--- src/rtl/pipe_stage_reg_if.sv ---
// Handshake bundle between two adjacent pipeline stages around one pipe_stage_reg.
// The slave modport is the stage itself; the master modport is whatever drives and observes it.
interface pipe_stage_reg_if #(
    parameter int DATA_W = 96
) ();
    logic              flush_i;
    logic              valid_i;
    logic              ready_o;
    logic [DATA_W-1:0] data_i;
    logic              valid_o;
    logic              ready_i;
    logic [DATA_W-1:0] data_o;
    logic [1:0]        level_o;

    modport slave (
        input  flush_i, valid_i, data_i, ready_i,
        output ready_o, valid_o, data_o, level_o
    );

    modport master (
        output flush_i, valid_i, data_i, ready_i,
        input  ready_o, valid_o, data_o, level_o
    );
endinterface

--- src/rtl/pipe_stage_reg.sv ---
// Elastic pipeline-stage register with valid/ready handshake, flush and optional two-entry skid.
// With SKID=1 ready_o is decoded from occupancy only, cutting the combinational ready chain.
module pipe_stage_reg #(
    parameter int                 DATA_W     = 96,
    parameter logic [DATA_W-1:0]  BUBBLE_VAL = '0,
    parameter int                 SKID       = 1
) (
    input  logic          clk_i,
    input  logic          rst_i,
    pipe_stage_reg_if.slave bus
);
    typedef enum logic [1:0] {
        EMPTY = 2'd0,
        ONE   = 2'd1,
        TWO   = 2'd2
    } state_t;

    state_t            state;
    state_t            state_next;
    logic [DATA_W-1:0] main_p0;
    logic [DATA_W-1:0] skid_p0;
    logic              vld_p0;
    logic              ready;
    logic              acc;
    logic              emit;
    logic              load_main;
    logic              load_skid;
    logic              main_from_skid;

    function automatic logic [DATA_W-1:0] mask_bubble(input logic vld, input logic [DATA_W-1:0] val);
        return vld ? val : BUBBLE_VAL;
    endfunction

    assign vld_p0 = (state != EMPTY);

    always_comb begin
        ready = 1'b0;
        if (rst_i) begin
            if (SKID != 0) ready = (state != TWO);
            else           ready = (state == EMPTY) || bus.ready_i;
        end
    end

    assign acc  = bus.valid_i && ready;
    assign emit = vld_p0 && bus.ready_i;

    always_comb begin
        state_next     = state;
        load_main      = 1'b0;
        load_skid      = 1'b0;
        main_from_skid = 1'b0;
        if (bus.flush_i) begin
            state_next = EMPTY;
        end else begin
            case (state)
                EMPTY: begin
                    if (acc) begin
                        state_next = ONE;
                        load_main  = 1'b1;
                    end
                end
                ONE: begin
                    if (acc && emit) begin
                        load_main = 1'b1;
                    end else if (acc) begin
                        // Only reachable with a skid entry; single-entry mode cannot accept while stalled.
                        if (SKID != 0) begin
                            state_next = TWO;
                            load_skid  = 1'b1;
                        end
                    end else if (emit) begin
                        state_next = EMPTY;
                    end
                end
                TWO: begin
                    if (emit) begin
                        state_next     = ONE;
                        main_from_skid = 1'b1;
                    end
                end
                default: state_next = EMPTY;
            endcase
        end
    end

    // stage p0: occupancy control (reset) and payload registers (no reset)
    always_ff @(posedge clk_i) begin
        if (!rst_i) state <= EMPTY;
        else        state <= state_next;
    end

    always_ff @(posedge clk_i) begin
        if (load_main)           main_p0 <= bus.data_i;
        else if (main_from_skid) main_p0 <= skid_p0;
    end

    generate
        if (SKID != 0) begin : g_skid
            always_ff @(posedge clk_i) begin
                if (load_skid) skid_p0 <= bus.data_i;
            end
        end else begin : g_noskid
            assign skid_p0 = '0;
        end
    endgenerate

    assign bus.ready_o = ready;
    assign bus.valid_o = vld_p0;
    assign bus.data_o  = mask_bubble(vld_p0, main_p0);
    assign bus.level_o = state;
endmodule

--- src/flat_wrapper.sv ---
// flat-port wrapper written by rule: the top's interface ports become plain ports
module pipe_stage_reg_flat 
#(
    parameter int                 DATA_W     = 96,
    parameter logic [DATA_W-1:0]  BUBBLE_VAL = '0,
    parameter int                 SKID       = 1
)
  (clk_i, rst_i, bus_flush_i, bus_valid_i, bus_data_i, bus_ready_i, bus_ready_o, bus_valid_o, bus_data_o, bus_level_o);
  pipe_stage_reg_if #(.DATA_W(DATA_W)) bus_i ();
  input  logic clk_i;
  input  logic rst_i;
  input wire logic [$bits(bus_i.flush_i)-1:0] bus_flush_i;
  input wire logic [$bits(bus_i.valid_i)-1:0] bus_valid_i;
  input wire logic [$bits(bus_i.data_i)-1:0] bus_data_i;
  input wire logic [$bits(bus_i.ready_i)-1:0] bus_ready_i;
  output wire logic [$bits(bus_i.ready_o)-1:0] bus_ready_o;
  output wire logic [$bits(bus_i.valid_o)-1:0] bus_valid_o;
  output wire logic [$bits(bus_i.data_o)-1:0] bus_data_o;
  output wire logic [$bits(bus_i.level_o)-1:0] bus_level_o;
  assign bus_i.flush_i = bus_flush_i;
  assign bus_i.valid_i = bus_valid_i;
  assign bus_i.data_i = bus_data_i;
  assign bus_i.ready_i = bus_ready_i;
  assign bus_ready_o = bus_i.ready_o;
  assign bus_valid_o = bus_i.valid_o;
  assign bus_data_o = bus_i.data_o;
  assign bus_level_o = bus_i.level_o;
  pipe_stage_reg #(.DATA_W(DATA_W), .BUBBLE_VAL(BUBBLE_VAL), .SKID(SKID)) u_core (.clk_i(clk_i), .rst_i(rst_i), .bus(bus_i));
endmodule
--- config.mk ---
export PLATFORM = asap7
export DESIGN_NAME = pipe_stage_reg_flat
export DESIGN_NICKNAME = d
export VERILOG_FILES = /design/src/rtl/pipe_stage_reg_if.sv /design/src/rtl/pipe_stage_reg.sv /design/src/flat_wrapper.sv
export SDC_FILE = /design/constraint.sdc
export NUM_CORES = 1
export LEC_CHECK = 0
export BUFFER_PORTS_ARGS = -buffer_cell BUFx2_ASAP7_75t_R
export CAP_MARGIN = 5
export CORE_MARGIN = 1.2
export CORE_UTILIZATION = 56
export CORNER = WC
export CTS_BUF_LIST = BUFx8_ASAP7_75t_R
export CTS_CLUSTER_DIAMETER = 40
export DETAILED_ROUTE_END_ITERATION = 8
export GPL_TIMING_DRIVEN = 1
export PLACE_DENSITY = 0.83
export SYNTH_ARGS = -nofsm -noshare
export SYNTH_HDL_FRONTEND = slang
export SYNTH_SLANG_ARGS = --single-unit
--- constraint.sdc ---
# times in ps, capacitances in fF
create_clock -name clk_i -period 575 [get_ports clk_i]
set_clock_uncertainty 20 [all_clocks]
set_input_delay 0 -clock clk_i [delete_from_list [all_inputs] [get_ports clk_i]]
set_output_delay 0 -clock clk_i [all_outputs]
set_load 0.5 [all_outputs]
==> results of run 1 <==
-- per-stage QoR --
step	hold WS, ps	power [mW]	std cells	area [sq um]
floorplan	-16.7	0.537	857	117
global placement	18.2	0.563	1112	131
detailed placement	19.0	0.565	1112	131
CTS	-74.9	0.799	1375	153
global route	1.99	0.845	1539	165
finish	6.14	0.824	1539	165
-- repair_timing --
item                                    CTS  global route
hold buffers                            231           164
endpoints found under the setup margin    0             0
endpoints found under the hold margin   194           148
resized for setup                         0             0
-- worst max path at each step --
stage	endpoint	depth (start not counted)	slack, ps	from
finish	u_core.skid_p0[89]$_DFFE_PP_	6	31	u_core.bus.level_o[0]$_SDFFE_PP0P_
global route	u_core.skid_p0[89]$_DFFE_PP_	6	16	u_core.bus.level_o[0]$_SDFFE_PP0P_
CTS	u_core.skid_p0[90]$_DFFE_PP_	6	48	u_core.bus.level_o[0]$_SDFFE_PP0P_
detailed placement	u_core.skid_p0[90]$_DFFE_PP_	5	73	u_core.bus.level_o[0]$_SDFFE_PP0P_
global placement	u_core.skid_p0[89]$_DFFE_PP_	5	85	u_core.bus.level_o[0]$_SDFFE_PP0P_
floorplan	u_core.skid_p0[57]$_DFFE_PP_	6	157	u_core.bus.level_o[0]$_SDFFE_PP0P_
-- cells by family (layout without fill, tap and decap cells) --
group,Yosys count,in the layout,share of synthesized area
AO/OA/AOI/OAI,195,195,0.205
buffers and inverters,166,742,0.0862
flip-flops,194,194,0.482
AND/OR/NAND/NOR,302,302,0.226
-- cell type report --
type,count,area (sq um)
sequential,194,56.6
multi-input combinational,497,50.7
timing repair buffer,607,44.8
fill,767,41.6
inverter,103,4.53
clock buffer,18,3.15
tap,106,3.09
clock inverter,14,1.87
-- state kept, by name, indices dropped and copies added (netlist names) --
register,count
u_core.bus.level_o,2
u_core.main_p0,96
u_core.skid_p0,96
-- layer usage --
metal | track usage | up-vias | wire [um]
M1 | - | 3944 | -
M2 | 0.244 | 5194 | 987
M3 | 0.219 | 791 | 1530
M4 | 0.0430 | 111 | 366
M5 | 0.0291 | 0 | 93
M6 | 0 | 0 | 0
M7 | 0 | - | 0
-- critical path, delay by kind of cell (launching register included) --
family	cells	cell delay (ps)
AND/OR/NAND/NOR	3	192
buffers and inverters	2	147
AO/OA/AOI/OAI	1	40
flip-flops	1	108
-- cells in the final DEF (no fill, tap or decap), types with 3 or more instances in the layout --
master	count
AO221x1	96
BUFx6f	6
BUFx8	18
INVx1	103
OA21x2	96
DFFHQNx1	194
AND2x2	3
INVx2	3
INVx4	5
NAND2x1	97
BUFx5	3
BUFx2	598
NOR2x1	193
-- power groups by stage --
stage | Sequential (mW) | Clock, mW | Combinational (mW)
floorplan | 0.446 | 0 | 0.0907
global placement | 0.450 | 0 | 0.114
detailed placement | 0.450 | 0 | 0.115
CTS | 0.440 | 0.212 | 0.148
global route | 0.444 | 0.221 | 0.180
finish | 0.441 | 0.211 | 0.171
==> metrics.txt, run 1 <==
clock buffer depth 2; Critical Path Max Stage Delay 119 ps; vias in the first global route 8885; Int Pwr 601 uW; gpl congestion 0.543; relative slew slack 0.135; DIE AREA 285 sq um; Synth area leader DFFHQNx1; Startpoint Class flip-flop; Post-synth top cells 194 x DFFHQNx1, 193 x NOR2x1, 101 x INVx1; actual slew at the worst max-slew pin 277 ps; crit path DAT 598 ps; vias per cell 6.52; post-synth top area share 0.482; largest net degree at the start of global routing 97; CTS tree done; flops & latches, synth 194; Die H 16.9 um; worst reg2reg endpoint u_core.skid_p0[89]$_DFFE_PP_; Tcrit/Tclk final 0.946; final hold viol count 0; DR WL/cell 1.93 um; Setup crit end kind flip-flop; PortBufs 200; Synth-to-Final Area Change 40.3%; setup ws final 30.9 ps; crit path kind flip-flop to flip-flop; post-synthesis area per instance 0.137 sq um; most used cell, CP BUFx2; Flop pwr share 0.536; Antenna diodes 0; Hold Crit Endpoint u_core.main_p0[80]$_DFFE_PP_; Hold WC Path Type input pin to flip-flop; crit-path max FO 40; Initial Util 0.569; Post-Route WL 2980 um; clock sink total 194; power per cell area 5000 mW/mm^2; Sw Ratio 0.267; Leakage Power 2110 nW; setup_tns 0 ps; total grt overflow 0; register area share after synthesis 0.482; # setup viols final 0; nets@finish 1521; CP max stage cell BUFx2; r2r startpoint u_core.bus.level_o[0]$_SDFFE_PP0P_; Hold Crit Depth 5; most frequent cell after synthesis DFFHQNx1; root buf cell BUFx8; DP HPWL 1490 um; outcome completed; overall routing resource usage 0.110; flop-to-flop setup slack 31 ps; Post-Syn Instances 857; Setup Buffers After CTS 0; Worst IR Drop VDD 2.40 mV; worst skew pair latency 95 ps; clock power share 0.256; H-tree Lvls 4; DRC Markers 0; crit-path cells OR2x2, OR5x1, BUFx2, NAND2x1, OA21x2, BUFx2; # IOs 201; share of layout cells above drive strength 1 0.518; Synth area leaders DFFHQNx1 48%, NOR2x1 14%, AO221x1 12%, OA21x2 8.3%, NAND2x1 7.2%; switching power 220 uW; HP Start bus_data_i[80]; Routed Antenna Nets 0; CTS clk-pin slew, worst paths 33 ps; worst slack, placed 73.4 ps; Logic pwr share 0.208; Synth cell types 20; die width 16.9 um; CTS Buf Count 17; Max-Cap Viols 0; YS warnings 1; Fmax achieved 1840 MHz; starting DRC count in detailed routing 399; synthesized area 117 sq um; Max Slew Vio Count 0; first-pass GRT wire length 4130 um; Synth async-reset ratio 0; RSZ-0062 raised after global routing no; top_reg_cell synth DFFHQNx1; CP required 629 ps; crit path time final 544 ps; first-pass detailed-route iteration total 4; post-layout util 0.798; post-synth net total 958; # rows 53; Reg2Reg Depth 6; Core ar. 206 sq um; Vias 10.0k
Note: power is estimated with default switching activity, not from simulation.
==> inputs of run 2 (changes only) <==
==> constraint.sdc (replaced) <==
# times in ps, capacitances in fF
create_clock -name clk_i -period 575 [get_ports clk_i]
set_clock_uncertainty 20 [all_clocks]
set_input_delay 86.25 -clock clk_i [delete_from_list [all_inputs] [get_ports clk_i]]
set_output_delay 86.25 -clock clk_i [all_outputs]
set_load 0.5 [all_outputs]
==> run 2 against run 1 <==
  * Sequential share of layout area grew 7.0 points
  * Routed wire length down 25%
  * Final area shrank 17%
  * Combinational power decreased by 33%
  * Global-route usage is 1.5 points lower
  * Worst hold slack improved by 1.7 ps
  * Register-to-register slack better by 52 ps
  * Final cell count is 26% lower
  * Flip-flop and latch count unchanged
  * Via count decreased by 21%
  * Fmax is 0.68% higher
  * Critical endpoint is now bus_data_o[86]
==> metrics.txt, run 2 (same netlist as run 1, synthesis figures left out) <==
largest net degree at the start of global routing 97 (unchanged); Tcrit/Tclk final 0.940 (-0.00642); vias per cell 6.89 (+5.5%); RSZ-0062 raised after global routing no; DIE AREA 285 sq um (unchanged); # setup viols final 0 (unchanged); PortBufs 200 (unchanged); Core ar. 206 sq um (unchanged); gpl congestion 0.541 (-0.33%); power per cell area 5610 mW/mm^2 (+12%); hold_ws 7.80 ps (+1.67 ps); final hold viol count 0 (unchanged); Final Cell Area 137 sq um (-17%); die width 16.9 um (unchanged); Die H 16.9 um (unchanged); DRC Markers 0 (unchanged); Startpoint Class flip-flop; Antenna diodes 0 (unchanged); nets@finish 1129 (-26%); Routed Antenna Nets 0 (unchanged); root buf cell BUFx8; Setup crit end kind primary output; # rows 53 (unchanged); Worst IR Drop VDD 2.05 mV (-15%); worst skew pair latency 92 ps (-2 ps); vias in the first global route 7498 (-16%); Max Slew Vio Count 0 (unchanged); DP HPWL 1530 um (+3.0%); DR WL/cell 1.94 um (+0.26%); total grt overflow 0 (unchanged); # IOs 201 (unchanged); crit-path max FO 40 (unchanged); Leakage Power 1720 nW (-19%); worst slack, placed 88.3 ps (+14.9 ps); Final Total Pwr 767 uW (-6.9%); H-tree Lvls 4 (unchanged); CTS Buf Count 17 (unchanged); first-pass detailed-route iteration total 4 (unchanged); CTS clk-pin slew, worst paths 32 ps (about the same); crit path time final 540 ps (-3.69 ps); Initial Util 0.569 (unchanged); overall routing resource usage 0.0945 (-0.0150); Hold WC Path Type input pin to flip-flop; actual slew at the worst max-slew pin 240 ps (-36.8 ps); Synth-to-Final Area Change 16.5%; first-pass GRT wire length 3550 um (-14%); setup_tns 0 ps (unchanged); CTS tree done; clock sink total 194 (unchanged); Post-Route WL 2220 um (-25%); crit path DAT 434 ps (-163 ps); Placed Area 131 sq um (+0.11%); clock buffer depth 2 (unchanged); commonest non-fill, non-tap cell in the layout BUFx2; relative slew slack 0.250 (+0.115); Max-Cap Viols 0 (unchanged); Vias 7891 (-21%); commonest cells after routing, fill and taps aside 202 x BUFx2, 194 x DFFHQNx1, 193 x NOR2x1; starting DRC count in detailed routing 288 (-28%); share of layout cells above drive strength 1 0.338 (-0.181); crit path kind flip-flop to primary output; outcome completed; CP required 469 ps (-160 ps); Fmax achieved 1850 MHz (+0.68%); setup ws final 34.6 ps (+3.69 ps)
-- run 2: changes by cell type in the layout (fill, tap and decap cells not counted), sizes merged --
cell | before | now
INV | 114 | 111
CKINVDC | 3 | 6
BUF | 625 | 232
-- run 2: worst max-delay path, stage by stage (launching register included) --
cell and delay [ps]:
DFFHQNx1 107, AND2x2 50, BUFx5 80, NOR2x1 39, BUFx2 38
-- run 2: what timing repair did --
action                    CTS  global route
hold buffers                1             0
hold endpoints to repair    1             0
gates resized for setup     0             0
setup buffers               0             0
-- run 2: final timing paths --
check	from	to	slack (ps)	cells after the start
worst max-delay path	u_core.bus.level_o[0]$_SDFFE_PP0P_	bus_data_o[86]	35	4
worst min-delay path	bus_data_i[27]	u_core.skid_p0[27]$_DFFE_PP_	8	2
worst max register to register	u_core.bus.level_o[0]$_SDFFE_PP0P_	u_core.skid_p0[62]$_DFFE_PP_	83	5
worst min register to register	u_core.skid_p0[20]$_DFFE_PP_	u_core.skid_p0[20]$_DFFE_PP_	81	2
-- run 2: final cells by class --
cell class | instances | area (sq um)
flip-flops and latches | 194 | 56.6
fillers | 1044 | 69.5
clock inverters | 14 | 2.67
repair buffers | 215 | 16.2
inverters | 103 | 4.53
multi-input cells | 497 | 50.7
clock buffers | 17 | 2.97
well taps | 106 | 3.09
-- run 2: layer usage --
metal  GRT usage  vias to the layer above  routed length (um)
M7             0                        -                   0
M2         0.229                     4100                 893
M4        0.0373                      107                 280
M3         0.168                      525                 954
M5        0.0318                        0                  93
M6             0                        0                   0
M1             -                     3159                   -
-- run 2: power by group --
part           total, mW  internal (mW)  leakage (nW)  switching (mW)
Sequential         0.440          0.399           612          0.0406
Clock              0.212         0.0915          81.5           0.120
Combinational      0.115         0.0710          1020          0.0434
Total              0.767          0.561          1720           0.204
-- run 2: stage by stage --
step | util | cells
floorplan | - | 857
global placement | 0.635 | 1114
detailed placement | 0.635 | 1114
CTS | 0.663 | 1146
global route | 0.663 | 1146
finish | 0.663 | 1146
==> inputs of run 3 (changes only) <==
- SETUP_SLACK_MARGIN: unset -> 40.0
==> run 3 against run 2 <==
  * Critical path type is now flip-flop to flip-flop
  * Global-route usage stayed put
  * Clock power about the same
  * First-iteration DRC count shrank 1.7%
  * Worst hold slack better by 0.078 ps
==> metrics.txt, run 3 (same netlist as run 1, synthesis figures left out) <==
outcome completed; crit-path max FO 80 (+100%); Tcrit/Tclk final 0.895 (-0.0447); HP Start bus_data_i[27]; total grt overflow 0 (unchanged); DP HPWL 1530 um (unchanged); RSZ-0062 raised after global routing no; starting DRC count in detailed routing 283 (-1.7%); vias in the first global route 7498 (unchanged); largest net degree at the start of global routing 97 (unchanged); CTS Buf Count 17 (unchanged); Startpoint Class flip-flop; final hold viol count 0 (unchanged); setup ws final 60.3 ps (+25.7 ps); Max Slew Vio Count 0 (unchanged); r2r startpoint u_core.bus.level_o[0]$_SDFFE_PP0P_; crit path time final 515 ps (-25.7 ps); Die H 16.9 um (unchanged); Placed Area 131 sq um (unchanged); commonest non-fill, non-tap cell in the layout BUFx2; CP required 624 ps (+155 ps); first-pass GRT wire length 3550 um (unchanged); crit path DAT 564 ps (+129 ps); Worst IR Drop VDD 2.05 mV (about the same); actual slew at the worst max-slew pin 235 ps (-5.23 ps); Core ar. 206 sq um (unchanged); Synth-to-Final Area Change 16.7%; commonest cells after routing, fill and taps aside 205 x BUFx2, 194 x DFFHQNx1, 193 x NOR2x1; Reg2Reg Depth 6 (+1); Routed Antenna Nets 0 (unchanged); Hold Crit Depth 2 (unchanged); DRC Markers 0 (unchanged); first-pass detailed-route iteration total 4 (unchanged); nets@finish 1132 (+0.27%); Fmax achieved 1940 MHz (+5.0%); # IOs 201 (unchanged); Leakage Power 1720 nW (+0.30%); overall routing resource usage 0.0945 (unchanged); DR WL/cell 1.94 um (about the same); Worst Setup SP u_core.bus.level_o[0]$_SDFFE_PP0P_; Antenna diodes 0 (unchanged); PortBufs 200 (unchanged); root buf cell BUFx8; worst slack, placed 88.3 ps (unchanged); Hold Crit Endpoint u_core.skid_p0[27]$_DFFE_PP_; DIE AREA 285 sq um (unchanged); Final Cell Area 137 sq um (+0.18%); # setup viols final 0 (unchanged); worst reg2reg endpoint u_core.skid_p0[62]$_DFFE_PP_; Vias 7887 (-0.051%); fillcell total 1042 (-0.19%); clock buffer depth 2 (unchanged); power per cell area 5600 mW/mm^2 (-0.14%); H-tree Lvls 4 (unchanged); # rows 53 (unchanged); Setup crit end kind flip-flop; Initial Util 0.569 (unchanged); relative slew slack 0.266 (+0.0163); Post-Route WL 2230 um (+0.18%); share of layout cells above drive strength 1 0.339 (+0.00191); crit path kind flip-flop to flip-flop; CTS tree done; Final Total Pwr 767 uW (about the same); Hold WC Path Type input pin to flip-flop; worst skew pair latency 93 ps (about the same); die width 16.9 um (unchanged); flop-to-flop setup slack 60 ps (-23 ps); vias per cell 6.86 (-0.31%); gpl congestion 0.541 (unchanged); CTS clk-pin slew, worst paths 32 ps (about the same); clock sink total 194 (unchanged); setup_tns 0 ps (unchanged); Max-Cap Viols 0 (unchanged)
[run 3: cell count changes in the layout (fill, tap and decap cells not counted), sizes merged]
cell  before  now
BUF      232  235
[run 3: cell type report]
cell class / count / area [sq um] / share of cell area
Sequential cell: 194 / 56.6 / 0.413
Multi-Input combinational cell: 497 / 50.7 / 0.370
Timing Repair Buffer: 218 / 16.5 / 0.120
Inverter: 103 / 4.53 / 0.0331
Tap cell: 106 / 3.09 / 0.0226
Clock buffer: 17 / 2.97 / 0.0217
Clock inverter: 14 / 2.67 / 0.0195
[run 3: stage by stage]
stage | hold slack (ps) | utilization | instances
3_5_place_dp | 80.5 | 0.635 | 1114
5_1_grt | 0.793 | 0.664 | 1149
3_3_place_gp | 80.0 | 0.635 | 1114
2_1_floorplan | 69.5 | - | 857
6_report | 7.88 | 0.664 | 1149
4_1_cts | 5.18 | 0.663 | 1146
[run 3: where the power goes]
group          switching, mW  total [mW]  leakage, nW  internal, mW
logic                 0.0435       0.116         1030        0.0712
clock network          0.120       0.212         81.5        0.0915
registers             0.0405       0.440          612         0.399
[run 3: worst max-delay path, cell delays in order, from the launching register on]
cell and delay, ps:
DFFHQNx1 95, BUFx2 45, OR2x2 40, OR5x1 88, BUFx6f 71, NAND2x1 45
OA21x2 40
[run 3: repair_timing]
item / in CTS / in global routing
hold buffers: 1 / 0
hold endpoints to repair: 1 / 0
resized for setup: 0 / 1
setup buffers: 0 / 3
endpoints found under the setup margin: 0 / 76
[run 3: how the worst max path moves through the flow]
stage,to,slack [ps]
global placement,u_core.skid_p0[46]$_DFFE_PP_,94
finish,u_core.skid_p0[62]$_DFFE_PP_,60
CTS,bus_data_o[86],42
detailed placement,u_core.skid_p0[46]$_DFFE_PP_,88
floorplan,u_core.skid_p0[57]$_DFFE_PP_,157
global route,bus_data_o[56],48
[run 3: routing by layer]
layer	routed length (um)	share of wire	vias to the layer above	GRT usage
M5	94	0.042	0	0.0318
M3	954	0.43	530	0.168
M1	-	-	3165	-
M2	896	0.40	4082	0.229
M6	0	0	0	0
M7	0	0	-	0
M4	279	0.13	110	0.0373
